$ cat config.mk
export PLATFORM = ihp-sg13g2
export DESIGN_NAME = traffic_light_ctrl_multi
export DESIGN_NICKNAME = d
export VERILOG_FILES = /design/src/rtl/traffic_light_ctrl_multi.sv
export SDC_FILE = /design/constraint.sdc
export NUM_CORES = 1
export LEC_CHECK = 0
export BUFFER_PORTS_ARGS = -buffer_cell sg13g2_buf_4
export CAP_MARGIN = 10
export CORE_UTILIZATION = 55
export DETAILED_ROUTE_END_ITERATION = 12
export PLACE_DENSITY_LB_ADDON = 0.2
export REMOVE_ABC_BUFFERS = 1
export SYNTH_ARGS = -nofsm -noshare
export SYNTH_HDL_FRONTEND = slang
export SYNTH_SLANG_ARGS = --single-unit
$ cat constraint.sdc
create_clock -name clk -period 3.4 [get_ports clk]
set_input_delay 0.17 -clock clk [delete_from_list [all_inputs] [get_ports clk]]
set_output_delay 0.17 -clock clk [all_outputs]
set_load 0.005 [all_outputs]
$ cat src/rtl/traffic_light_ctrl_multi.sv
// Round-robin N-way traffic light controller with latched pedestrian requests and an all-red WALK phase.
// Defining TL_FLASH_MODE_EN adds a flash_mode input that forces all-yellow flashing.
module traffic_light_ctrl_multi #(
  parameter int N_DIR         = 4,
  parameter int CNT_W         = 16,
  parameter int GREEN_CYC     = 20,
  parameter int MIN_GREEN_CYC = 8,
  parameter int YELLOW_CYC    = 4,
  parameter int ALLRED_CYC    = 2,
  parameter int PED_CYC       = 10
) (
  input  logic                       clk,
  input  logic                       reset,
  input  logic [N_DIR-1:0]           btn,
`ifdef TL_FLASH_MODE_EN
  input  logic                       flash_mode,
`endif
  output logic [3*N_DIR-1:0]         lights,
  output logic [N_DIR-1:0]           walk,
  output logic [N_DIR-1:0]           ped_pending,
  output logic [1:0]                 state,
  output logic [$clog2(N_DIR)-1:0]   dir
);

  localparam int DIR_W = $clog2(N_DIR);

  localparam logic [1:0] ST_ALL_RED = 2'd0;
  localparam logic [1:0] ST_GREEN   = 2'd1;
  localparam logic [1:0] ST_YELLOW  = 2'd2;
  localparam logic [1:0] ST_WALK    = 2'd3;

  localparam logic [2:0] LAMP_RED    = 3'b100;
  localparam logic [2:0] LAMP_YELLOW = 3'b010;
  localparam logic [2:0] LAMP_GREEN  = 3'b001;

  localparam logic [CNT_W-1:0] T_GREEN  = CNT_W'(GREEN_CYC - 1);
  localparam logic [CNT_W-1:0] T_YELLOW = CNT_W'(YELLOW_CYC - 1);
  localparam logic [CNT_W-1:0] T_ALLRED = CNT_W'(ALLRED_CYC - 1);
  localparam logic [CNT_W-1:0] T_PED    = CNT_W'(PED_CYC - 1);
  // Timer value on the last cycle of a minimum-length green.
  localparam logic [CNT_W-1:0] T_EARLY  = CNT_W'(GREEN_CYC - MIN_GREEN_CYC);

  logic [1:0]           state_reg, state_next;
  logic [DIR_W-1:0]     dir_reg, dir_next;
  logic [CNT_W-1:0]     timer_reg, timer_next;
  logic [3*N_DIR-1:0]   lights_reg, lights_next, lamp_next;
  logic [N_DIR-1:0]     walk_reg, walk_next;
  logic [N_DIR-1:0]     ped_reg, ped_next;
  logic [N_DIR-1:0]     btn_s1_reg, btn_s2_reg, btn_s3_reg;
  logic [N_DIR-1:0]     btn_rise;
  logic [DIR_W-1:0]     dir_wrap;
  logic                 timer_zero;

`ifdef TL_FLASH_MODE_EN
  logic flash_s1_reg, flash_s2_reg;
  logic flash_active_reg, flash_active_next;
  logic flash_yellow_reg, flash_yellow_next;
`endif

  assign btn_rise   = btn_s2_reg & ~btn_s3_reg;
  assign timer_zero = (timer_reg == '0);
  assign dir_wrap   = (dir_reg == DIR_W'(N_DIR - 1)) ? '0 : dir_reg + DIR_W'(1);

  always_comb begin
    state_next = state_reg;
    dir_next   = dir_reg;
    timer_next = timer_reg - CNT_W'(1);
    walk_next  = walk_reg;
    ped_next   = ped_reg | btn_rise;
    case (state_reg)
      ST_ALL_RED: begin
        if (timer_zero) begin
          if (|ped_reg) begin
            state_next = ST_WALK;
            timer_next = T_PED;
            walk_next  = ped_reg;
            // A request detected on this very cycle survives the clear.
            ped_next   = btn_rise;
          end else begin
            state_next = ST_GREEN;
            timer_next = T_GREEN;
          end
        end
      end
      ST_GREEN: begin
        if (timer_zero || ((|ped_reg) && (timer_reg <= T_EARLY))) begin
          state_next = ST_YELLOW;
          timer_next = T_YELLOW;
        end
      end
      ST_YELLOW: begin
        if (timer_zero) begin
          state_next = ST_ALL_RED;
          timer_next = T_ALLRED;
          dir_next   = dir_wrap;
        end
      end
      default: begin
        if (timer_zero) begin
          state_next = ST_GREEN;
          timer_next = T_GREEN;
          walk_next  = '0;
        end
      end
    endcase
`ifdef TL_FLASH_MODE_EN
    flash_active_next = flash_s2_reg;
    flash_yellow_next = flash_yellow_reg;
    if (flash_s2_reg) begin
      state_next = ST_YELLOW;
      dir_next   = dir_reg;
      walk_next  = '0;
      ped_next   = ped_reg;
      if (!flash_active_reg || timer_zero) begin
        flash_yellow_next = !flash_active_reg || !flash_yellow_reg;
        timer_next        = T_YELLOW;
      end else begin
        timer_next = timer_reg - CNT_W'(1);
      end
    end else if (flash_active_reg) begin
      state_next = ST_ALL_RED;
      dir_next   = '0;
      timer_next = T_ALLRED;
      walk_next  = '0;
    end
`endif
  end

  genvar gi;
  generate
    for (gi = 0; gi < N_DIR; gi++) begin : g_lamp
      assign lamp_next[3*gi +: 3] = (dir_next != DIR_W'(gi)) ? LAMP_RED :
                                    (state_next == ST_GREEN)  ? LAMP_GREEN :
                                    (state_next == ST_YELLOW) ? LAMP_YELLOW : LAMP_RED;
    end
  endgenerate

`ifdef TL_FLASH_MODE_EN
  assign lights_next = !flash_active_next ? lamp_next :
                       flash_yellow_next  ? {N_DIR{LAMP_YELLOW}} : {N_DIR{LAMP_RED}};
`else
  assign lights_next = lamp_next;
`endif

  always_ff @(posedge clk or posedge reset) begin
    if (reset) begin
      state_reg  <= ST_ALL_RED;
      dir_reg    <= '0;
      timer_reg  <= T_ALLRED;
      lights_reg <= {N_DIR{LAMP_RED}};
      walk_reg   <= '0;
      ped_reg    <= '0;
      btn_s1_reg <= '0;
      btn_s2_reg <= '0;
      btn_s3_reg <= '0;
    end else begin
      state_reg  <= state_next;
      dir_reg    <= dir_next;
      timer_reg  <= timer_next;
      lights_reg <= lights_next;
      walk_reg   <= walk_next;
      ped_reg    <= ped_next;
      btn_s1_reg <= btn;
      btn_s2_reg <= btn_s1_reg;
      btn_s3_reg <= btn_s2_reg;
    end
  end

`ifdef TL_FLASH_MODE_EN
  always_ff @(posedge clk or posedge reset) begin
    if (reset) begin
      flash_s1_reg     <= 1'b0;
      flash_s2_reg     <= 1'b0;
      flash_active_reg <= 1'b0;
      flash_yellow_reg <= 1'b0;
    end else begin
      flash_s1_reg     <= flash_mode;
      flash_s2_reg     <= flash_s1_reg;
      flash_active_reg <= flash_active_next;
      flash_yellow_reg <= flash_yellow_next;
    end
  end
`endif

  assign lights      = lights_reg;
  assign walk        = walk_reg;
  assign ped_pending = ped_reg;
  assign state       = state_reg;
  assign dir         = dir_reg;

endmodule
==> results.txt, run 1 <==
final hold viol count: 0
Pleak: 176 nW
global route overflow: 0
Reg clk slew, reported paths: 0.04 ns
CP arrival: 1.65 ns
max-slew violations: 0
fin crit period: 1.57 ns
chip width: 121 µm
final net count: 261
Antenna Cells: 0
drt initial violations: 128
final HPWL from detailed placement: 4560 µm
top cells by area, synth: dfrbpq_1 (63%), nor2_1 (3.2%), o21ai_1 (3.1%)
post_cts resized: 0
largest net degree at the start of global routing: 9
total of max-cap violations: 0
Relative slew margins: 0.813
Post-Layout Cell Count: 257
initial antenna violation count: 0
via/cell ratio: 6.05
CP max FO: 8
Placed Cells incl. Taps: 244
warnings from Yosys: 1
Peak VDD IR: 2990 µV
setup violators final: 0
Seq/Total Area, Yosys: 0.629
H-tree depth: 3
unrepaired setup endpoints after global routing: no
post-synth cell types: 27
final wirelength: 5860 µm
area leader, netlist: dfrbpq_1
Residual DRC: 0
Cell Area, Synth: 0.00405 mm²
vias in the first global route: 1624
Worst-Margin Slew: 0.468 ns
Tap Cells: 0
startpoint class of the critical path: register
port bufs: 29
hold buffer count at CTS: 0
Worst EP required: 3.48 ns
CP Class: reg -> reg
total track usage: 0.0596
most common cell after layout, fill and taps aside: dfrbpq_1
Placer Congestion: 0.464
average wire per standard cell: 22.8 µm
Die H: 121 µm
worst-skew pair later-pin latency: 0.23 ns
Area Overhead vs Synth: 15.3%
first-pass GRT wire length: 9680 µm
antenna-violating nets left: 0
Mapped Cells: 208
HP Class: in -> reg
Pwr Density: 362 mW/mm²
max FFs per register: 16
status: completed
Tcrit/Tclk final: 0.462
number of synthesized register bits: 52
# rows: 22
die area: 0.0146 mm²
CTS root buf: buf_4
post-synth top area share: 0.629
fmax: 636 MHz
Initial Utilization: 0.570
most frequent cells in the layout: dfrbpq_1 (52), buf_4 (38), nor2_1 (18)
CTS sink count: 52
DRT Pass-1 Iters: 4
share of cells above drive strength 1: 0.160
CTS tree: built
Setup TNS Final: 0 ns
post-CTS setup repair buffer count: 0
Worst Skew: 0.00644 ns
total CTS buffers: 9
max-fanout violation count: 0
placeable core area: 0.00711 mm²
vias post-DR: 1556
CP endpoint kind: register
# fillers: 359
syn avg cell area: 19.5 µm²
Top-Level Pins: 30
clk buf depth: 2
## power breakdown
part           switching, mW  internal, mW
clock                  0.121         0.101
combinational          0.197         0.182
sequential            0.0848          1.00
## Yosys cell counts
cell	number
dfrbpq_1	52
buf_2	2
nor3_2	1
a221oi_1	1
nor4_1	8
or2_1	4
buf_1	6
inv_1	11
or4_1	3
xnor2_1	5
a22oi_1	5
o21ai_1	14
nand3_1	4
mux2_1	3
nor2_1	18
nor2b_1	12
a21o_1	6
nor3_1	10
and2_1	4
or3_1	2
nor4_2	2
xor2_1	2
nand2b_1	5
nand2_1	9
a21oi_1	13
nand4_1	4
nand3b_1	2
## critical path, cell delays in order, from the launching register on
cell      delay (ns)
dfrbpq_1        0.23
nor4_2          0.21
nand3_1         0.24
nor3_2          0.19
buf_1           0.17
a221oi_1        0.23
nor4_1          0.14
## metal layers
layer   wire length [µm]  track usage
Metal3              2440       0.0872
Metal2              3380        0.160
Metal5                 0            0
Metal4                42            0
## cells by family (layout without fill, tap and decap cells)
family,after synthesis,in the layout,share of synthesized area
flops,52,52,0.629
compound gates,39,39,0.0963
simple gates,88,88,0.206
xor+xnor,7,7,0.0251
buf+inv,19,68,0.0300
mux,3,3,0.0134
## cell type report
| type | instances | area (µm²) | area share |
|---|---|---|---|
| Clock buffer | 9 | 131 | 0.0280 |
| Multi-Input combinational cell | 137 | 1380 | 0.296 |
| Inverter | 11 | 59.9 | 0.0128 |
| Clock inverter | 4 | 21.8 | 0.00466 |
| Sequential cell | 52 | 2550 | 0.545 |
| Timing Repair Buffer | 44 | 530 | 0.113 |
## through the flow
step                worst slack (ns)  area (µm²)   util  power (mW)  hold WS, ns
global placement                1.96        4520  0.636        1.47        0.184
global route                    1.66        4670  0.657        1.78     0.000446
detailed placement              1.87        4520  0.636        1.48        0.184
finish                          1.83        4670  0.657        1.69       0.0266
floorplan                       1.98        3990      -        1.32        0.184
CTS                             1.86        4670  0.657        1.70       0.0157
## worst paths after layout
kind | start | depth (start not counted) | slack (ns) | endpoint
worst max-delay path | timer_reg[4] | 6 | 1.83 | lights[9]
worst min-delay path | btn[2] | 1 | 0.03 | btn_s1_reg[2]
worst max register to register | timer_reg[4] | 6 | 1.83 | lights[9]
worst min register to register | btn_s1_reg[1] | 0 | 0.20 | btn_s2_reg[1]
max in group asynchronous | reset | 5 | 2.45 | walk[1]
min in group asynchronous | reset | 2 | 0.19 | timer_reg[15]
Power figures use the tool's default switching activity.
==> run 2: changes to the inputs <==
--- a/config.mk
+++ b/config.mk
@@ -5,9 +5,10 @@
 export SDC_FILE = /design/constraint.sdc
 export NUM_CORES = 1
 export LEC_CHECK = 0
+export ABC_AREA = 1
 export BUFFER_PORTS_ARGS = -buffer_cell sg13g2_buf_4
 export CAP_MARGIN = 10
-export CORE_UTILIZATION = 55
+export CORE_UTILIZATION = 51
 export DETAILED_ROUTE_END_ITERATION = 12
 export PLACE_DENSITY_LB_ADDON = 0.2
 export REMOVE_ABC_BUFFERS = 1
==> constraint.sdc (replaced) <==
create_clock -name clk -period 1.35 [get_ports clk]
set_input_delay 0.0675 -clock clk [delete_from_list [all_inputs] [get_ports clk]]
set_output_delay 0.0675 -clock clk [all_outputs]
set_load 0.005 [all_outputs]
==> run 2 against run 1 <==
Against the previous run:
- total power rose to 2.5 times the previous value
- clock skew up 0.0022 ns
- synthesized cell count up 6.7%
- sequential power rose to 2.5 times the previous value
- via count down 1.2%
- sequential share of layout area down 0.51 points
- die area up 3.3%
- critical path type unchanged
==> results.txt, run 2 <==
Pwr Density: 897 mW/mm²
CTS tree: built
top cells by area, synth: dfrbpq_1 (65%), nand2_1 (6.1%), nor2_1 (5.0%)
XOR/XNOR share of the synthesized area: 0.00739
Antenna Cells: 0
die area: 0.0151 mm²
fin crit period: 1.23 ns
total CTS buffers: 9
placeable core area: 0.00726 mm²
cells along the critical path: inv_1 -> nor2_2 -> nand3_1 -> nor2_2 -> nand2_2 -> buf_1 -> nor2_2 -> nor2_2 -> nand3_1 -> buf_4 -> a21oi_2
chip width: 123 µm
most frequent cells in the layout: dfrbpq_1 (51), inv_1 (39), buf_4 (39)
mux cell area share after synthesis: 0
DP Worst Slack: 0.00286 ns
syn avg cell area: 17.7 µm²
via/cell ratio: 5.38
Worst-Margin Slew: 0.217 ns
largest family of logic cells by synthesized area: simple AND/OR/NAND/NOR gates
final wirelength: 5810 µm
total of max-cap violations: 0
post-synthesis compound-gate area fraction: 0.0827
CTS sink count: 52
Worst Skew: 0.00864 ns
Initial Utilization: 0.541
average wire per standard cell: 20.3 µm
max incr delay on CP: 0.22 ns
CTS root buf: buf_4
count leader, synth: dfrbpq_1
Reg clk slew, reported paths: 0.05 ns
warnings from Yosys: 1
max-slew violations: 0
Mapped Cells: 222
antenna-violating nets left: 0
Tcrit/Tclk final: 0.911
DRT Pass-1 Iters: 4
Crit path max-delay family: simple AND/OR/NAND/NOR gates
largest net degree at the start of global routing: 9
unrepaired setup endpoints after global routing: no
startpoint class of the critical path: register
post-synth cell types: 24
final net count: 290
# rows: 22
Tap Cells: 0
max-fanout violation count: 0
Placer Congestion: 0.487
Peak VDD IR: 10400 µV
CP endpoint kind: register
Area Overhead vs Synth: 20.1%
Post-synth top cells: dfrbpq_1 (52), inv_1 (35), nand2_1 (33)
share of cells above drive strength 1: 0.224
Most used DFF post-synth: dfrbpq_1
Simple-Gate Fraction of Synth Area: 0.203
Buf/Inv on CP: 3
worst-skew pair later-pin latency: 0.23 ns
HP Class: in -> async
CP most frequent cell: nor2_2
total track usage: 0.0583
global route overflow: 0
Die H: 123 µm
Cell Area, Synth: 0.00393 mm²
final setup margin: 0.121 ns
final core occ: 0.649
fmax: 813 MHz
Pleak: 186 nW
max FFs per register: 16
H-tree depth: 3
post-synth top area share: 0.649
setup violators final: 0
drt initial violations: 116
area leader, netlist: dfrbpq_1
final HPWL from detailed placement: 4470 µm
status: completed
most common cell after layout, fill and taps aside: dfrbpq_1
Top-Level Pins: 30
first-pass GRT wire length: 9860 µm
vias post-DR: 1538
clk buf depth: 2
initial antenna violation count: 0
Relative slew margins: 0.913
final hold viol count: 0
slowest CP cell: dfrbpq_2
Setup TNS Final: 0 ns
Worst EP required: 1.46 ns
number of synthesized register bits: 52
Seq/Total Area, Yosys: 0.649
CP max FO: 8
Residual DRC: 0
port bufs: 29
CP Class: reg -> reg
vias in the first global route: 1654
CP arrival: 1.34 ns
==> run 2: cell types whose count changed in the layout (fill, tap and decap cells not counted), moves of 7 or more <==
cell	previous run	this run
inv_1	15	39
nand2_1	9	32
nand3_1	4	12
nor2_1	18	25
nor2_2	0	8
nor2b_1	12	2
nor4_1	8	0
==> run 2: worst paths after layout <==
| path | endpoint | startpoint | cells after the start | slack (ns) |
|---|---|---|---|---|
| worst max-delay path | lights[5] | timer_reg[0] | 11 | 0.12 |
| worst min-delay path | btn_s1_reg[3] | reset | 2 | 0.11 |
| worst max register to register | lights[5] | timer_reg[0] | 11 | 0.12 |
| worst min register to register | btn_s2_reg[1] | btn_s1_reg[1] | 0 | 0.20 |
| max in group asynchronous | timer_reg[12] | reset | 4 | 0.81 |
| min in group clk | btn_s2_reg[1] | btn_s1_reg[1] | 0 | 0.20 |
==> run 2: cells by family after synthesis <==
group / count (synthesis)
xor gates and xnor gates: 2
DFF: 52
AOI/OAI and AO/OA: 32
and+or+nand+nor: 97
buffers and inverters: 39
==> run 2: repair_timing <==
action | in CTS | in global routing
endpoints found under the setup margin | 5 | 16
hold buffers | 4 | 0
setup buffers | 1 | 2
endpoints found under the hold margin | 4 | 0
resized for setup | 0 | 5
pin swaps | 0 | 1
==> run 2: power by group <==
| group | switching (mW) | internal (mW) |
|---|---|---|
| Clock | 0.312 | 0.254 |
| Sequential | 0.169 | 2.57 |
| Combinational | 0.477 | 0.451 |
==> run 2: routing by layer <==
layer	vias up	share of wire	wire length, µm	GRT usage
Metal4	0	0.019	109	0
Metal2	649	0.54	3120	0.146
Metal5	-	0	0	0
Metal3	24	0.44	2590	0.0940
Metal1	865	-	-	-
==> run 2: area by class of cell <==
type,count,area (µm²)
clock inverter,4,21.8
sequential,52,2550
clock buffer,9,131
timing repair buffer,54,655
inverter,36,198
fill,368,2550
multi-input combinational,131,1160
==> run 2: stage by stage <==
step / cell area, µm² / std cells / hold slack [ns] / total power, mW
6_report: 4720 / 286 / 0.111 / 4.23
5_1_grt: 4720 / 286 / 0.111 / 4.48
4_1_cts: 4690 / 284 / 0.106 / 4.26
3_5_place_dp: 4450 / 266 / 0.160 / 3.68
3_3_place_gp: 4450 / 266 / 0.159 / 3.65
2_1_floorplan: 3900 / 219 / 0.0997 / 3.30
==> run 3: changes to the inputs <==
--- a/config.mk
+++ b/config.mk
@@ -8,7 +8,7 @@
 export ABC_AREA = 1
 export BUFFER_PORTS_ARGS = -buffer_cell sg13g2_buf_4
 export CAP_MARGIN = 10
-export CORE_UTILIZATION = 51
+export CORE_UTILIZATION = 55
 export DETAILED_ROUTE_END_ITERATION = 12
 export PLACE_DENSITY_LB_ADDON = 0.2
 export REMOVE_ABC_BUFFERS = 1
==> constraint.sdc (replaced) <==
create_clock -name clk -period 1.5 [get_ports clk]
set_input_delay 0.075 -clock clk [delete_from_list [all_inputs] [get_ports clk]]
set_output_delay 0.075 -clock clk [all_outputs]
set_load 0.005 [all_outputs]
==> run 3 against run 2 <==
Against the previous run:
- first-iteration DRC count fell by 6.9%
- sequential power decreased by 10%
- hold slack improved by 0.030 ns
- wire length fell by 4.8%
- clock power shrank 11%
- combinational power down 12%
- clock-buffer cell count stayed put
- total power fell by 11%
==> results.txt, run 3 (synthesized netlist as in run 2, its figures left out) <==
status: completed
final setup margin: 0.159 ns
CP Class: reg -> reg
worst-skew pair later-pin latency: 0.23 ns
CP arrival: 1.44 ns
final net count: 286
vias post-DR: 1539
Metal2 usage: 0.151
final core occ: 0.699
DRT Pass-1 Iters: 4
max-slew violations: 0
Tap Cells: 0
Relative slew margins: 0.908
total CTS buffers: 9
CP most frequent cell: nor2_2
first-pass GRT wire length: 9560 µm
chip width: 120 µm
Pwr Density: 811 mW/mm²
CP max FO: 8
Worst EP required: 1.60 ns
antenna-violating nets left: 0
Metal4 Use GR: 0
cell-internal power: 2.94 mW
slowest CP cell: dfrbpq_1
fin crit period: 1.34 ns
Reg clk slew, reported paths: 0.05 ns
r2r startpoint: timer_reg[0]
final HPWL from detailed placement: 4300 µm
share of cells above drive strength 1: 0.195
drt initial violations: 108
unrepaired setup endpoints after global routing: no
Sequential Power Share: 0.649
Setup TNS Final: 0 ns
WHS: 0.141 ns
Area Overhead vs Synth: 18.7%
switch share: 0.224
post_cts resized: 0
H-tree depth: 3
total track usage: 0.0604
via/cell ratio: 5.46
Critical Path Start: timer_reg[0]
max FFs per register: 16
area post-placement: 0.00444 mm²
placeable core area: 0.00667 mm²
combinational power share: 0.216
clk buf depth: 2
Crit path max-delay family: simple AND/OR/NAND/NOR gates
Residual DRC: 0
Peak VDD IR: 8640 µV
DP Worst Slack: 0.200 ns
global route overflow: 0
# rows: 21
GRT Max-Usage Layer: Metal2
NetSw: 0.845 mW
port bufs: 29
max incr delay on CP: 0.23 ns
Placer Congestion: 0.504
HP Class: in -> async
Antenna Cells: 0
final instance area: 0.00466 mm²
max-fanout violation count: 0
setup violators final: 0
startpoint class of the critical path: register
Tcrit/Tclk final: 0.894
die area: 0.0143 mm²
CTS root buf: buf_4
total of max-cap violations: 0
Worst Skew: 0.00775 ns
Die H: 120 µm
CTS sink count: 52
Metal3 Resource Use GR: 0.0970
cells along the critical path: inv_1 -> nor2_2 -> nand3_1 -> nor2_2 -> nand2_2 -> nor2_1 -> nor2_2 -> nand3_1 -> buf_1 -> a21oi_2
Initial Utilization: 0.589
CP endpoint kind: register
Buf/Inv on CP: 2
CTS tree: built
most common cell after layout, fill and taps aside: dfrbpq_1
final wirelength: 5540 µm
Worst-Margin Slew: 0.230 ns
most frequent cells in the layout: dfrbpq_1 (52), inv_1 (39), buf_4 (38)
final hold viol count: 0
fmax: 746 MHz
Top-Level Pins: 30
initial antenna violation count: 0
average wire per standard cell: 19.6 µm
Pleak: 155 nW
clock share of power: 0.134
largest net degree at the start of global routing: 9
vias in the first global route: 1620
-- run 3: final timing paths --
check / slack, ns / depth (start not counted) / to
max: 0.16 / 10 / lights[2]
min: 0.14 / 2 / lights[1]
max reg2reg: 0.16 / 10 / lights[2]
min reg2reg: 0.20 / 0 / btn_s2_reg[1]
max in group asynchronous: 0.94 / 4 / timer_reg[2]
min in group clk: 0.20 / 0 / btn_s2_reg[1]
-- run 3: power groups by stage --
stage / clock network [mW] / logic (mW) / registers (mW)
2_1_floorplan: 0 / 0.521 / 2.45
3_3_place_gp: 0 / 0.803 / 2.48
3_5_place_dp: 0 / 0.815 / 2.48
4_1_cts: 0.524 / 0.824 / 2.46
5_1_grt: 0.581 / 0.931 / 2.49
6_report: 0.507 / 0.818 / 2.46
-- run 3: worst reg2reg max path, stage by stage, from the launching register on --
cell and delay [ns]:
dfrbpq_1 0.23, inv_1 0.06, nor2_2 0.07, nand3_1 0.12, nor2_2 0.11, nand2_2 0.10, nor2_1 0.13, nor2_2 0.07
nand3_1 0.04, buf_1 0.19, a21oi_2 0.09
-- run 3: area by class of cell --
class	count	area [µm²]
clock buffers	9	131
clock inverters	4	21.8
fillers	310	2010
inverters	36	198
multi-input cells	131	1150
flip-flops and latches	52	2550
repair buffers	50	611
-- run 3: timing repair --
action                                 in CTS  in global routing
setup buffers                               0                  0
hold buffers                                4                  0
endpoints found under the hold margin       4                  0
-- run 3: per-layer routing --
metal | wire [µm] | share of wire
Metal2 | 2950 | 0.53
Metal3 | 2520 | 0.46
Metal4 | 62 | 0.011
Metal5 | 0 | 0
-- run 3: per-stage QoR --
step | instances | power [mW]
4_1_cts | 282 | 3.81
6_report | 282 | 3.78
3_5_place_dp | 265 | 3.30
3_3_place_gp | 265 | 3.28
5_1_grt | 282 | 4.00
2_1_floorplan | 219 | 2.97
